File: src/rtl/rv_pkg.sv
// -----------------------------------------------------------------------------
// rv_pkg
// Shared RV32I load/store definitions:
//   - funct3 width/sign codes for loads (LB..LHU) and stores (SB..SW)
//   - lsu_state_t : load/store unit FSM states
//   - store_lanes_t / store_lanes() : byte-lane strobes and replicated data
//   - access_fault() : illegal-code and misalignment detection
// -----------------------------------------------------------------------------
package rv_pkg;

  localparam logic [2:0] F3_LB  = 3'b000;
  localparam logic [2:0] F3_LH  = 3'b001;
  localparam logic [2:0] F3_LW  = 3'b010;
  localparam logic [2:0] F3_LBU = 3'b100;
  localparam logic [2:0] F3_LHU = 3'b101;
  localparam logic [2:0] F3_SB  = 3'b000;
  localparam logic [2:0] F3_SH  = 3'b001;
  localparam logic [2:0] F3_SW  = 3'b010;

  typedef enum logic [1:0] {
    ST_IDLE,
    ST_REQ,
    ST_WAIT,
    ST_DONE
  } lsu_state_t;

  typedef struct packed {
    logic [3:0]  wstrb;
    logic [31:0] wdata;
  } store_lanes_t;

  // Strobes follow the byte offset; data is replicated across all lanes so
  // the memory can pick it up from whichever lane the strobe enables.
  function automatic store_lanes_t store_lanes(input logic [2:0]  f3,
                                               input logic [1:0]  a,
                                               input logic [31:0] d);
    store_lanes_t s;
    s.wstrb = 4'b1111;
    s.wdata = d;
    case (f3)
      F3_SB: begin
        s.wstrb = 4'b0001 << a;
        s.wdata = {4{d[7:0]}};
      end
      F3_SH: begin
        s.wstrb = 4'b0011 << {a[1], 1'b0};
        s.wdata = {2{d[15:0]}};
      end
      default: ;
    endcase
    return s;
  endfunction

  // A request flagged as both load and store is always a fault. Bit pattern
  // f3[1:0] gives the access size (00 byte, 01 half, 10 word).
  function automatic logic access_fault(input logic       ld,
                                        input logic       st,
                                        input logic [2:0] f3,
                                        input logic [1:0] a);
    logic bad_code;
    logic misaligned;
    if (ld) bad_code = !(f3 inside {F3_LB, F3_LH, F3_LW, F3_LBU, F3_LHU});
    else    bad_code = !(f3 inside {F3_SB, F3_SH, F3_SW});
    misaligned = ((f3[1:0] == 2'b01) && a[0]) ||
                 ((f3[1:0] == 2'b10) && (a != 2'b00));
    return (ld && st) || bad_code || misaligned;
  endfunction

endpackage

File: src/rtl/load_store_unit_if.sv
// -----------------------------------------------------------------------------
// load_store_unit_if
// Bundles the execute-stage request, the memory bus and the writeback/status
// signals of the load/store unit.
//   modport slave  : the load/store unit itself
//   modport master : the surrounding pipeline + memory driving the unit
// -----------------------------------------------------------------------------
interface load_store_unit_if;

  // execute-stage request
  logic        req_valid;
  logic        req_ready;
  logic        is_load;
  logic        is_store;
  logic [2:0]  funct3;
  logic [31:0] addr;
  logic [31:0] wdata;
  logic [4:0]  rd;
  // memory bus
  logic        mem_req_valid;
  logic        mem_req_ready;
  logic [31:0] mem_addr;
  logic        mem_we;
  logic [3:0]  mem_wstrb;
  logic [31:0] mem_wdata;
  logic        mem_rsp_valid;
  logic [31:0] mem_rdata;
  // completion / writeback
  logic        done;
  logic        wb_en;
  logic [31:0] rdata;
  logic [4:0]  rd_out;
  logic        fault;
  logic        busy;

  modport slave (
    input  req_valid, is_load, is_store, funct3, addr, wdata, rd,
           mem_req_ready, mem_rsp_valid, mem_rdata,
    output req_ready, mem_req_valid, mem_addr, mem_we, mem_wstrb, mem_wdata,
           done, wb_en, rdata, rd_out, fault, busy
  );

  modport master (
    output req_valid, is_load, is_store, funct3, addr, wdata, rd,
           mem_req_ready, mem_rsp_valid, mem_rdata,
    input  req_ready, mem_req_valid, mem_addr, mem_we, mem_wstrb, mem_wdata,
           done, wb_en, rdata, rd_out, fault, busy
  );

endinterface

File: src/rtl/load_align.sv
// -----------------------------------------------------------------------------
// load_align
// Combinational load formatter: picks the byte/halfword lane addressed by
// addr_lo_i out of the bus word and sign- or zero-extends it.
//   rdata_i   : 32-bit word returned by the memory
//   addr_lo_i : byte offset within the word
//   funct3_i  : load width/sign code
//   result_o  : value written back to the register file
// -----------------------------------------------------------------------------
module load_align
  import rv_pkg::*;
(
  input  logic [31:0] rdata_i,
  input  logic [1:0]  addr_lo_i,
  input  logic [2:0]  funct3_i,
  output logic [31:0] result_o
);

  logic [7:0]  byte_sel;
  logic [15:0] half_sel;

  // NOTE: every always_comb output gets a default before any branch so no
  // path leaves it unassigned, which would infer a latch.
  always_comb begin
    byte_sel = rdata_i[{addr_lo_i, 3'b000} +: 8];
    half_sel = rdata_i[{addr_lo_i[1], 4'b0000} +: 16];
    result_o = rdata_i;
    case (funct3_i)
      F3_LB:   result_o = {{24{byte_sel[7]}}, byte_sel};
      F3_LH:   result_o = {{16{half_sel[15]}}, half_sel};
      F3_LBU:  result_o = {24'h0, byte_sel};
      F3_LHU:  result_o = {16'h0, half_sel};
      default: result_o = rdata_i;
    endcase
  end

endmodule

File: src/rtl/load_store_unit.sv
// -----------------------------------------------------------------------------
// load_store_unit
// RV32I load/store unit: accepts one memory operation at a time from the
// execute stage, issues it on a valid/ready memory bus, waits for read data
// on loads and signals completion with a one-cycle done pulse.
//   clk, rst_n : clock, asynchronous active-low reset
//   lsu        : load_store_unit_if.slave (request, bus, writeback, status)
// Misaligned or illegal operations skip the bus and complete with fault=1.
// -----------------------------------------------------------------------------
module load_store_unit
  import rv_pkg::*;
(
  input logic              clk,
  input logic              rst_n,
  load_store_unit_if.slave lsu
);

  lsu_state_t   state_q, state_d;

  logic         accept;
  logic         req_fault;
  store_lanes_t st_lanes;

  logic         is_load_q;
  logic         fault_q;
  logic [2:0]   funct3_q;
  logic [1:0]   addr_lo_q;
  logic [4:0]   rd_pend_q;
  logic [31:0]  mem_addr_q;
  logic [31:0]  mem_wdata_q;
  logic [3:0]   mem_wstrb_q;
  logic         mem_we_q;
  logic [31:0]  rdata_q;
  logic [4:0]   rd_out_q;
  logic [31:0]  load_result;
  logic         rsp_take;

  // A request with both flags set is still taken, and then faults.
  assign accept    = lsu.req_valid && (state_q == ST_IDLE) &&
                     (lsu.is_load || lsu.is_store);
  assign req_fault = access_fault(lsu.is_load, lsu.is_store, lsu.funct3,
                                  lsu.addr[1:0]);
  assign st_lanes  = store_lanes(lsu.funct3, lsu.addr[1:0], lsu.wdata);
  assign rsp_take  = (state_q == ST_WAIT) && lsu.mem_rsp_valid;

  load_align u_align (
    .rdata_i   (lsu.mem_rdata),
    .addr_lo_i (addr_lo_q),
    .funct3_i  (funct3_q),
    .result_o  (load_result)
  );

  // NOTE: sequential state uses non-blocking assignments so every flop
  // samples pre-edge values regardless of statement order.
  always_ff @(posedge clk or negedge rst_n) begin
    if (!rst_n) state_q <= ST_IDLE;
    else        state_q <= state_d;
  end

  always_comb begin
    state_d           = state_q;
    lsu.req_ready     = 1'b0;
    lsu.mem_req_valid = 1'b0;
    lsu.done          = 1'b0;
    lsu.wb_en         = 1'b0;
    lsu.fault         = 1'b0;
    lsu.busy          = 1'b1;
    unique case (state_q)
      ST_IDLE: begin
        lsu.req_ready = 1'b1;
        lsu.busy      = 1'b0;
        if (accept) state_d = req_fault ? ST_DONE : ST_REQ;
      end
      ST_REQ: begin
        lsu.mem_req_valid = 1'b1;
        if (lsu.mem_req_ready) state_d = is_load_q ? ST_WAIT : ST_DONE;
      end
      ST_WAIT: begin
        if (lsu.mem_rsp_valid) state_d = ST_DONE;
      end
      ST_DONE: begin
        lsu.done  = 1'b1;
        lsu.fault = fault_q;
        lsu.wb_en = is_load_q && !fault_q;
        state_d   = ST_IDLE;
      end
      default: state_d = ST_IDLE;
    endcase
  end

  // Request capture. Bus fields are formed at acceptance so they stay
  // stable for the whole REQ phase independent of the execute-stage inputs.
  always_ff @(posedge clk or negedge rst_n) begin
    if (!rst_n) begin
      is_load_q   <= 1'b0;
      fault_q     <= 1'b0;
      funct3_q    <= 3'b000;
      addr_lo_q   <= 2'b00;
      rd_pend_q   <= 5'd0;
      mem_addr_q  <= 32'h0;
      mem_wdata_q <= 32'h0;
      mem_wstrb_q <= 4'h0;
      mem_we_q    <= 1'b0;
    end else if (accept) begin
      is_load_q <= lsu.is_load && !lsu.is_store;
      fault_q   <= req_fault;
      funct3_q  <= lsu.funct3;
      addr_lo_q <= lsu.addr[1:0];
      rd_pend_q <= lsu.rd;
      if (!req_fault) begin
        mem_addr_q <= {lsu.addr[31:2], 2'b00};
        if (lsu.is_load) begin
          mem_we_q    <= 1'b0;
          mem_wstrb_q <= 4'h0;
          mem_wdata_q <= 32'h0;
        end else begin
          mem_we_q    <= 1'b1;
          mem_wstrb_q <= st_lanes.wstrb;
          mem_wdata_q <= st_lanes.wdata;
        end
      end
    end
  end

  // Writeback result changes only when a load response is taken.
  always_ff @(posedge clk or negedge rst_n) begin
    if (!rst_n) begin
      rdata_q  <= 32'h0;
      rd_out_q <= 5'd0;
    end else if (rsp_take) begin
      rdata_q  <= load_result;
      rd_out_q <= rd_pend_q;
    end
  end

  assign lsu.mem_addr  = mem_addr_q;
  assign lsu.mem_we    = mem_we_q;
  assign lsu.mem_wstrb = mem_wstrb_q;
  assign lsu.mem_wdata = mem_wdata_q;
  assign lsu.rdata     = rdata_q;
  assign lsu.rd_out    = rd_out_q;

endmodule
File: src/flat_wrapper.sv
// flat-port wrapper written by rule: the top's interface ports become plain ports
module load_store_unit_flat import rv_pkg::*;
  (clk, rst_n, lsu_req_valid, lsu_is_load, lsu_is_store, lsu_funct3, lsu_addr, lsu_wdata, lsu_rd, lsu_mem_req_ready, lsu_mem_rsp_valid, lsu_mem_rdata, lsu_req_ready, lsu_mem_req_valid, lsu_mem_addr, lsu_mem_we, lsu_mem_wstrb, lsu_mem_wdata, lsu_done, lsu_wb_en, lsu_rdata, lsu_rd_out, lsu_fault, lsu_busy);
  load_store_unit_if lsu_i ();
  input logic clk;
  input logic rst_n;
  input wire logic [$bits(lsu_i.req_valid)-1:0] lsu_req_valid;
  input wire logic [$bits(lsu_i.is_load)-1:0] lsu_is_load;
  input wire logic [$bits(lsu_i.is_store)-1:0] lsu_is_store;
  input wire logic [$bits(lsu_i.funct3)-1:0] lsu_funct3;
  input wire logic [$bits(lsu_i.addr)-1:0] lsu_addr;
  input wire logic [$bits(lsu_i.wdata)-1:0] lsu_wdata;
  input wire logic [$bits(lsu_i.rd)-1:0] lsu_rd;
  input wire logic [$bits(lsu_i.mem_req_ready)-1:0] lsu_mem_req_ready;
  input wire logic [$bits(lsu_i.mem_rsp_valid)-1:0] lsu_mem_rsp_valid;
  input wire logic [$bits(lsu_i.mem_rdata)-1:0] lsu_mem_rdata;
  output wire logic [$bits(lsu_i.req_ready)-1:0] lsu_req_ready;
  output wire logic [$bits(lsu_i.mem_req_valid)-1:0] lsu_mem_req_valid;
  output wire logic [$bits(lsu_i.mem_addr)-1:0] lsu_mem_addr;
  output wire logic [$bits(lsu_i.mem_we)-1:0] lsu_mem_we;
  output wire logic [$bits(lsu_i.mem_wstrb)-1:0] lsu_mem_wstrb;
  output wire logic [$bits(lsu_i.mem_wdata)-1:0] lsu_mem_wdata;
  output wire logic [$bits(lsu_i.done)-1:0] lsu_done;
  output wire logic [$bits(lsu_i.wb_en)-1:0] lsu_wb_en;
  output wire logic [$bits(lsu_i.rdata)-1:0] lsu_rdata;
  output wire logic [$bits(lsu_i.rd_out)-1:0] lsu_rd_out;
  output wire logic [$bits(lsu_i.fault)-1:0] lsu_fault;
  output wire logic [$bits(lsu_i.busy)-1:0] lsu_busy;
  assign lsu_i.req_valid = lsu_req_valid;
  assign lsu_i.is_load = lsu_is_load;
  assign lsu_i.is_store = lsu_is_store;
  assign lsu_i.funct3 = lsu_funct3;
  assign lsu_i.addr = lsu_addr;
  assign lsu_i.wdata = lsu_wdata;
  assign lsu_i.rd = lsu_rd;
  assign lsu_i.mem_req_ready = lsu_mem_req_ready;
  assign lsu_i.mem_rsp_valid = lsu_mem_rsp_valid;
  assign lsu_i.mem_rdata = lsu_mem_rdata;
  assign lsu_req_ready = lsu_i.req_ready;
  assign lsu_mem_req_valid = lsu_i.mem_req_valid;
  assign lsu_mem_addr = lsu_i.mem_addr;
  assign lsu_mem_we = lsu_i.mem_we;
  assign lsu_mem_wstrb = lsu_i.mem_wstrb;
  assign lsu_mem_wdata = lsu_i.mem_wdata;
  assign lsu_done = lsu_i.done;
  assign lsu_wb_en = lsu_i.wb_en;
  assign lsu_rdata = lsu_i.rdata;
  assign lsu_rd_out = lsu_i.rd_out;
  assign lsu_fault = lsu_i.fault;
  assign lsu_busy = lsu_i.busy;
  load_store_unit u_core (.clk(clk), .rst_n(rst_n), .lsu(lsu_i));
endmodule
File: config.mk
export PLATFORM = asap7
export DESIGN_NAME = load_store_unit_flat
export DESIGN_NICKNAME = d
export VERILOG_FILES = /design/src/rtl/rv_pkg.sv /design/src/rtl/load_store_unit_if.sv /design/src/rtl/load_align.sv /design/src/rtl/load_store_unit.sv /design/src/flat_wrapper.sv
export SDC_FILE = /design/constraint.sdc
export NUM_CORES = 1
export LEC_CHECK = 0
export BUFFER_PORTS_ARGS = -buffer_cell BUFx2_ASAP7_75t_R
export CAP_MARGIN = 30
export CORE_MARGIN = 1.2
export CORE_UTILIZATION = 53
export CORNER = TC
export CTS_CLUSTER_SIZE = 24
export DETAILED_ROUTE_END_ITERATION = 10
export PLACE_DENSITY = 0.86
export SETUP_SLACK_MARGIN = 5.0
export SYNTH_ARGS = -nofsm -noshare
export SYNTH_HDL_FRONTEND = slang
export SYNTH_SLANG_ARGS = --single-unit
File: constraint.sdc
# times in ps, capacitances in fF
create_clock -name clk -period 307 [get_ports clk]
set_input_delay 76.75 -clock clk [delete_from_list [all_inputs] [get_ports clk]]
set_output_delay 76.75 -clock clk [all_outputs]
set_load 1 [all_outputs]
==> impl_summary.txt, run 1 <==
----------------------------------------------------
[Placed design]
  Pre-CTS setup slack ... 12.4 ps
  Port buffer count ... 220
  Hpwl dp ... 1.75 mm
  Final GP Congestion ... 0.588

[Run]
  Number of violations of the max-capacitance limit ... 0

[Clock tree]
  Clock sink total ... 118
  CTS H-Tree Depth ... 4
  Insertion delay to the later sink of the worst-skew pair ... 82 ps
  Clock tree from TritonCTS ... done
  Clock-pin slew on the worst setup and hold paths ... 15 ps
  Number of clock buffers inserted by TritonCTS ... 17
  Cell at the root of the clock tree ... BUFx4_ASAP7_75t_R
  Deepest clock path buffer count ... 2

[Detailed routing]
  Total number of vias ... 7,530
  Starting DRC count in detailed routing ... 154
  Number of DRC violations after detailed routing ... 0
  Drt first pass iters ... 4
  Count of nets left with antenna violations after detail routing ... 0
  Drt via density ... 6.67
  Detailed-route wire length ... 2.26 mm
  WL/cell ... 2.00 um

[Power]
  Static leakage ... 0.0892 uW
  Worst ir drop on vdd ... 0.00637 V
  Pwr per Cell Area ... 20,400 nW/um^2

[Worst setup path]
  Cell family with most CP delay ... flip-flops
  Maximum fanout along the worst path ... 3
  Buffers plus inverters on the worst setup path ... 3
  Startpoint of the lowest-slack register-to-register path ... u_core.state_q[1]
  Worst Setup Start Kind ... flip-flop
  Data arrival, critical path ... 227 ps
  Endpoint kind of the worst setup timing path ... primary output
  Reg2Reg Setup Slack ... 9 ps
  Critical Path Most Common Cell ... BUFx3_ASAP7_75t_R
  Start point of the critical path ... u_core.state_q[1]
  Worst path required time ... 230 ps
  WS Path Type ... reg -> out
  Critical path's largest stage delay ... 62 ps
  Worst-case reg-to-reg path depth ... 9
  Ordered list of cells on the worst path ... BUFx3 > OR3x1 > INVx1 > BUFx3
  Capture instance of the worst register-to-register path ... u_core.lsu.mem_addr[15]
  Critical path depth ... 4
  Capture point of the worst path ... lsu_fault
  Critical Path Slowest Stage Cell ... DFFASRHQNx1_ASAP7_75t_R

[Layout]
  Fill count ... 886
  Register area ... 44.7 um^2
  Number of diodes added for antenna fixing ... 0
  Area growth from synthesis to layout ... 30.6%
  Proportion of layout cells with a drive suffix above 1 ... 44.1%
  Area of the multi-input gates ... 37.8 um^2
  Final net count ... 1,131
  Final cell utilization of the core ... 71.0%

[Yosys]
  Post-synthesis sequential element count ... 118
  Post-synthesis area per instance ... 0.137 um^2
  Most frequently used flop master after synthesis ... DFFASRHQNx1_ASAP7_75t_R
  Cell area after technology mapping ... 92.4 um^2
  Fraction of registers with async set or reset after synthesis ... 100%
  Synthesis warning total ... 1
  Cells after Synth ... 676
  Count of distinct cell types in the synthesized netlist ... 35
  Seq/Total Area, Yosys ... 48.4%

[Die]
  Number of placed I/O pins ... 223
  Die Wd ... 15.6 um
  Starting density of the core ... 54.3%
  Floorplan core area ... 170 um^2
  Die area ... 243 um^2
  Number of rows created at floorplan ... 48
  Die height ... 15.6 um

[Global routing]
  Maximum number of pins on one net before global-route repair ... 60
  Wire length of the first global-routing pass ... 3.53 mm
  Vias in the first global route ... 6,960
  Global-route usage over all layers ... 11.3%
  Final global-route overflow total ... 0

[STA]
  Relative slew slack ... 54.9%
  Post-layout worst setup margin ... 3.06 ps
  Final critical-path required period ... 304 ps
  Period Utilization, post-route ... 99.0%
  Hold Worst Slack ... 1.05 ps
  Worst Max-Slew Pin Slew ... 144 ps
  Number of failing hold endpoints at the final stage ... 0
  Unrepaired setup endpoints after global routing ... true
  Maximum clock frequency ... 3290 MHz
  Clock Skews ... 4.44 ps
  Number of pins exceeding their max-slew limit in the final report ... 0
  Number of failing setup endpoints in the final timing report ... 0

[Worst hold path]
  Worst Hold Class ... in -> async

[Status]
  Status ... completed

----------------------------------------------------
-- placed cells by master (no fill, tap or decap), drive strengths merged --
master and count:
OA22 5, OAI22 8, INV 153, AO221 2, OA21 28, OA211 36
AND2 55, OR4 1, BUF 267, AOI21 10, AND3 16, AOI211 1
NAND2 32, AO21 102, TIELO 2, OR3 14, AO22 20, AO32 1
DFFASRHQN 118, TIEHI 118, OR2 4, NOR2 24, OAI21 16
-- final cells by class --
class,instances,area share [%]
clock inverter,15,1.08
tie,120,4.35
inverter,138,5.07
timing repair buffer,250,16.0
multi-input combinational,375,31.3
tap,96,2.32
sequential,118,37.1
clock buffer,17,2.79
-- Yosys cell counts, types with 14 or more instances --
cell type / n / share of area, %
OA211x2_ASAP7_75t_R: 36 / 4.5
AO21x2_ASAP7_75t_R: 21 / 2.3
OA21x2_ASAP7_75t_R: 28 / 3.1
AO21x1_ASAP7_75t_R: 81 / 7.7
DFFASRHQNx1_ASAP7_75t_R: 118 / 48
NOR2x1_ASAP7_75t_R: 24 / 2.3
OR3x1_ASAP7_75t_R: 14 / 1.3
AND2x2_ASAP7_75t_R: 53 / 5.0
AND3x1_ASAP7_75t_R: 15 / 1.4
BUFx2_ASAP7_75t_R: 34 / 2.7
INVx1_ASAP7_75t_R: 136 / 6.4
NAND2x1_ASAP7_75t_R: 31 / 2.9
OAI21x1_ASAP7_75t_R: 16 / 2.0
-- registers in the layout (all words and copies together) (netlist names), 2 cells and up --
signal	flops
u_core.rd_pend_q	5
u_core.addr_lo_q	2
u_core.lsu.mem_addr	30
u_core.state_q	2
u_core.lsu.rd_out	5
u_core.lsu.mem_wstrb	4
u_core.lsu.mem_wdata	32
u_core.funct3_q	3
u_core.lsu.rdata	32
-- how the worst min path moves through the flow --
stage          cells past startpoint                  endpoint                      from  slack (ps)
5_1_grt                            1    u_core.lsu.mem_addr[7]                     rst_n           1
3_5_place_dp                       1  u_core.lsu.mem_wdata[29]  u_core.lsu.mem_wdata[29]          57
4_1_cts                            1    u_core.lsu.mem_addr[7]                     rst_n           6
6_report                           1    u_core.lsu.mem_addr[7]                     rst_n           1
3_3_place_gp                       1  u_core.lsu.mem_wdata[31]  u_core.lsu.mem_wdata[31]          57
2_1_floorplan                      1  u_core.lsu.mem_wdata[24]  u_core.lsu.mem_wdata[24]          55
-- where the power goes --
part	internal [uW]	switching [uW]	leakage, uW
Combinational	590	541	0.0627
Clock	250	212	0.00654
Sequential	764	108	0.0199
Total	1600	861	0.0892
-- kinds of logic (layout without fill, tap and decap cells) --
family	Yosys count	after routing	synth area share (%)
AOI/OAI and AO/OA	229	229	26.6
buffers and inverters	181	420	10.7
DFF	118	118	48.4
other	2	120	0.0947
and+or+nand+nor	146	146	14.1
-- timing repair --
| item | 4_1_cts | 5_1_grt |
|---|---|---|
| hold endpoints to repair | 0 | 0 |
| gates resized for setup | 2 | 14 |
| setup buffers | 4 | 0 |
| endpoints found under the setup margin | 6 | 34 |
| hold buffers | 0 | 0 |
| pin swaps | 2 | 12 |
| gates cloned | 0 | 0 |
-- worst register-to-register path, stage by stage, from the launching register on --
cell	delay (ps)
DFFASRHQNx1_ASAP7_75t_R	61
BUFx3_ASAP7_75t_R	27
NAND2x2_ASAP7_75t_R	15
INVx4_ASAP7_75t_R	10
BUFx3_ASAP7_75t_R	23
AND2x4_ASAP7_75t_R	25
AND3x2_ASAP7_75t_R	34
BUFx10_ASAP7_75t_R	30
AND2x2_ASAP7_75t_R	38
AO21x1_ASAP7_75t_R	16
-- metal layers --
metal / vias to the layer above / GRT usage [%] / wire [um]
M7: - / 0 / 0
M6: 0 / 0 / 0
M5: 2 / 4.38 / 145
M4: 140 / 5.84 / 372
M3: 663 / 20.9 / 1020
M2: 3964 / 24.9 / 724
M1: 2761 / - / -
-- metrics by stage --
stage          std cells  power, uW  area [um^2]  setup TNS [ps]
2_1_floorplan        794       1630         97.5               0
3_3_place_gp        1093       1970          115               0
3_5_place_dp        1093       1980          115               0
4_1_cts             1129       2460          120               0
5_1_grt             1129       2560          121           -12.0
6_report            1129       2470          121               0
Note: power is estimated with default switching activity, not from simulation.
==> inputs of run 2 (changes only) <==
--- a/config.mk
+++ b/config.mk
@@ -13,4 +13,5 @@
 export CTS_CLUSTER_SIZE = 24
 export DETAILED_ROUTE_END_ITERATION = 10
+export GPL_TIMING_DRIVEN = 0
 export PLACE_DENSITY = 0.86
 export SETUP_SLACK_MARGIN = 5.0
==> constraint.sdc (replaced) <==
# times in ps, capacitances in fF
create_clock -name clk -period 307 [get_ports clk]
set_input_delay 15.35 -clock clk [delete_from_list [all_inputs] [get_ports clk]]
set_output_delay 15.35 -clock clk [all_outputs]
set_load 1 [all_outputs]
==> run 2 against run 1 <==
Net effect:
- setup slack gained 11 ps
- power grew 7.3%
- cell count grew 21%
- via count grew 22%
- clock power grew 9.3%
- clock-buffer cell count grew 3
- critical path depth grew 5
- register-to-register slack gained 5 ps
- largest cell class unchanged
==> impl_summary.txt, run 2 (synthesized netlist as in run 1, its figures left out) <==
----------------------------------------------------
[Global routing]
  Wire length of the first global-routing pass ... 4.60 mm
  Global-route usage over all layers ... 15.0%
  Vias in the first global route ... 8,868
  Final global-route overflow total ... 0
  Maximum number of pins on one net before global-route repair ... 47

[Clock tree]
  Count of instances resized after the clock tree is built ... 0
  Insertion delay to the later sink of the worst-skew pair ... 84 ps
  Number of clock buffers inserted by TritonCTS ... 17
  Clock tree from TritonCTS ... done
  CTS H-Tree Depth ... 4
  Clock sink total ... 118
  Clock-pin slew on the worst setup and hold paths ... 15 ps
  Deepest clock path buffer count ... 2
  Cell at the root of the clock tree ... BUFx4_ASAP7_75t_R

[Die]
  Die area ... 243 um^2
  Floorplan core area ... 170 um^2
  Die Wd ... 15.6 um
  Die height ... 15.6 um
  Number of placed I/O pins ... 223
  Number of rows created at floorplan ... 48
  Starting density of the core ... 54.3%

[STA]
  Aggregate negative setup slack ... 0 ps
  Unrepaired setup endpoints after global routing ... false
  Number of pins exceeding their max-slew limit in the final report ... 0
  Relative slew slack ... 63.0%
  Maximum clock frequency ... 3410 MHz
  Number of failing hold endpoints at the final stage ... 0
  Hold Worst Slack ... 0.0838 ps
  Period Utilization, post-route ... 95.4%
  Worst Max-Slew Pin Slew ... 118 ps
  Number of failing setup endpoints in the final timing report ... 0
  Final critical-path required period ... 293 ps
  Clock Skews ... 6.77 ps

[Worst setup path]
  Critical Path Most Common Cell ... BUFx2_ASAP7_75t_R
  Worst path required time ... 372 ps
  Maximum fanout along the worst path ... 10
  Buffers plus inverters on the worst setup path ... 5
  Critical Path Slowest Stage Cell ... DFFASRHQNx1_ASAP7_75t_R
  Worst Setup Start Kind ... flip-flop
  WS Path Type ... reg -> reg
  Data arrival, critical path ... 358 ps
  Critical path's largest stage delay ... 60 ps
  Endpoint kind of the worst setup timing path ... flip-flop
  Ordered list of cells on the worst path ... BUFx6f > NAND2x2 > INVx4 > AND2x4 > INVx3 > OR2x6 > BUFx2 > AO22x1 > BUFx2
  Cell family with most CP delay ... buffers and inverters

[Layout]
  Area growth from synthesis to layout ... 50.4%
  Commonest non-fill, non-tap cells in the layout ... BUFx2_ASAP7_75t_R (480), INVx1_ASAP7_75t_R (136), DFFASRHQNx1_ASAP7_75t_R (118), TIEHIx1_ASAP7_75t_R (118), AO21x1_ASAP7_75t_R (81)
  Proportion of layout cells with a drive suffix above 1 ... 53.9%
  Final cell utilization of the core ... 81.7%
  Number of diodes added for antenna fixing ... 0
  Final net count ... 1,373
  Most frequent standard cell in the layout excluding fill and tap cells ... BUFx2_ASAP7_75t_R

[Detailed routing]
  Drt first pass iters ... 4
  Count of nets left with antenna violations after detail routing ... 0
  Drt via density ... 6.72
  Number of DRC violations after detailed routing ... 0
  Total number of vias ... 9,214
  WL/cell ... 2.22 um
  Wl on M2 ... 829 um
  M4 wire length ... 475 um
  Starting DRC count in detailed routing ... 241
  Sum of M3 wire segment lengths after detailed routing ... 1.55 mm
  Detailed-route wire length ... 3.04 mm

[Power]
  Pwr per Cell Area ... 19,000 nW/um^2
  Static leakage ... 0.108 uW
  Worst ir drop on vdd ... 0.00615 V

[Worst hold path]
  Worst Hold Class ... in -> async

[Status]
  Status ... completed

[Placed design]
  Port buffer count ... 220
  Final GP Congestion ... 0.591
  Hpwl dp ... 1.83 mm

[Run]
  Number of violations of the max-capacitance limit ... 0

----------------------------------------------------
## run 2: cell types whose count changed in the layout (fill, tap and decap cells not counted), moves of 3 or more
| cell | before | now |
|---|---|---|
| BUFx2_ASAP7_75t_R | 216 | 480 |
| BUFx3_ASAP7_75t_R | 25 | 2 |
| AO22x1_ASAP7_75t_R | 1 | 10 |
| AO22x2_ASAP7_75t_R | 19 | 10 |
| INVx3_ASAP7_75t_R | 7 | 2 |
| INVx5_ASAP7_75t_R | 3 | 6 |
## run 2: per-layer routing
layer / vias to the layer above / GRT usage (%)
M1: 3245 / -
M2: 4669 / 28.9
M3: 1091 / 32.2
M4: 207 / 6.13
M5: 2 / 6.08
M6: 0 / 0
M7: - / 0
## run 2: worst paths after layout
path	from	endpoint	slack [ps]	cells past startpoint
max in group asynchronous	rst_n	u_core.state_q[1]	247	5
worst max-delay path	u_core.state_q[0]	u_core.lsu.mem_wdata[3]	14	9
min in group clk	lsu_addr[15]	u_core.lsu.mem_addr[15]	3	5
worst min register to register	u_core.lsu.rdata[31]	u_core.lsu.rdata[31]	58	1
worst max register to register	u_core.state_q[0]	u_core.lsu.mem_wdata[3]	14	9
worst min-delay path	rst_n	u_core.lsu.rdata[26]	0.08	5
## run 2: through the flow
stage	setup WS, ps	total power, uW	cell area (um^2)	instances
floorplan	50.5	1630	97.5	794
global route	8.11	2720	139	1371
finish	14.0	2650	139	1371
CTS	21.9	2600	139	1367
global placement	33.1	1980	116	1110
detailed placement	30.2	2000	117	1112
## run 2: area by class of cell
cell class	instances	area (um^2)
tap	96	2.80
sequential	118	44.7
clock buffer	20	3.98
timing repair buffer	449	33.5
clock inverter	12	1.12
buffer	43	3.82
tie	120	5.25
multi-input combinational	375	37.6
fill	641	31.1
inverter	138	6.11
## run 2: worst reg2reg max path: cells and delay by family (launching register included)
family	cells	stage delay (ps)
AOI/OAI and AO/OA	1	35
DFF	1	60
buffers and inverters	5	107
and+or+nand+nor	3	73
## run 2: repair_timing
| action | in CTS | in global routing |
|---|---|---|
| setup buffers | 0 | 0 |
| hold endpoints to repair | 139 | 4 |
| hold buffers | 223 | 4 |
| setup endpoints to repair | 0 | 0 |
## run 2: where the power goes
group	leakage, uW	switching [uW]	internal, uW
combinational	0.0807	607	657
sequential	0.0199	114	764
clock	0.00731	217	288
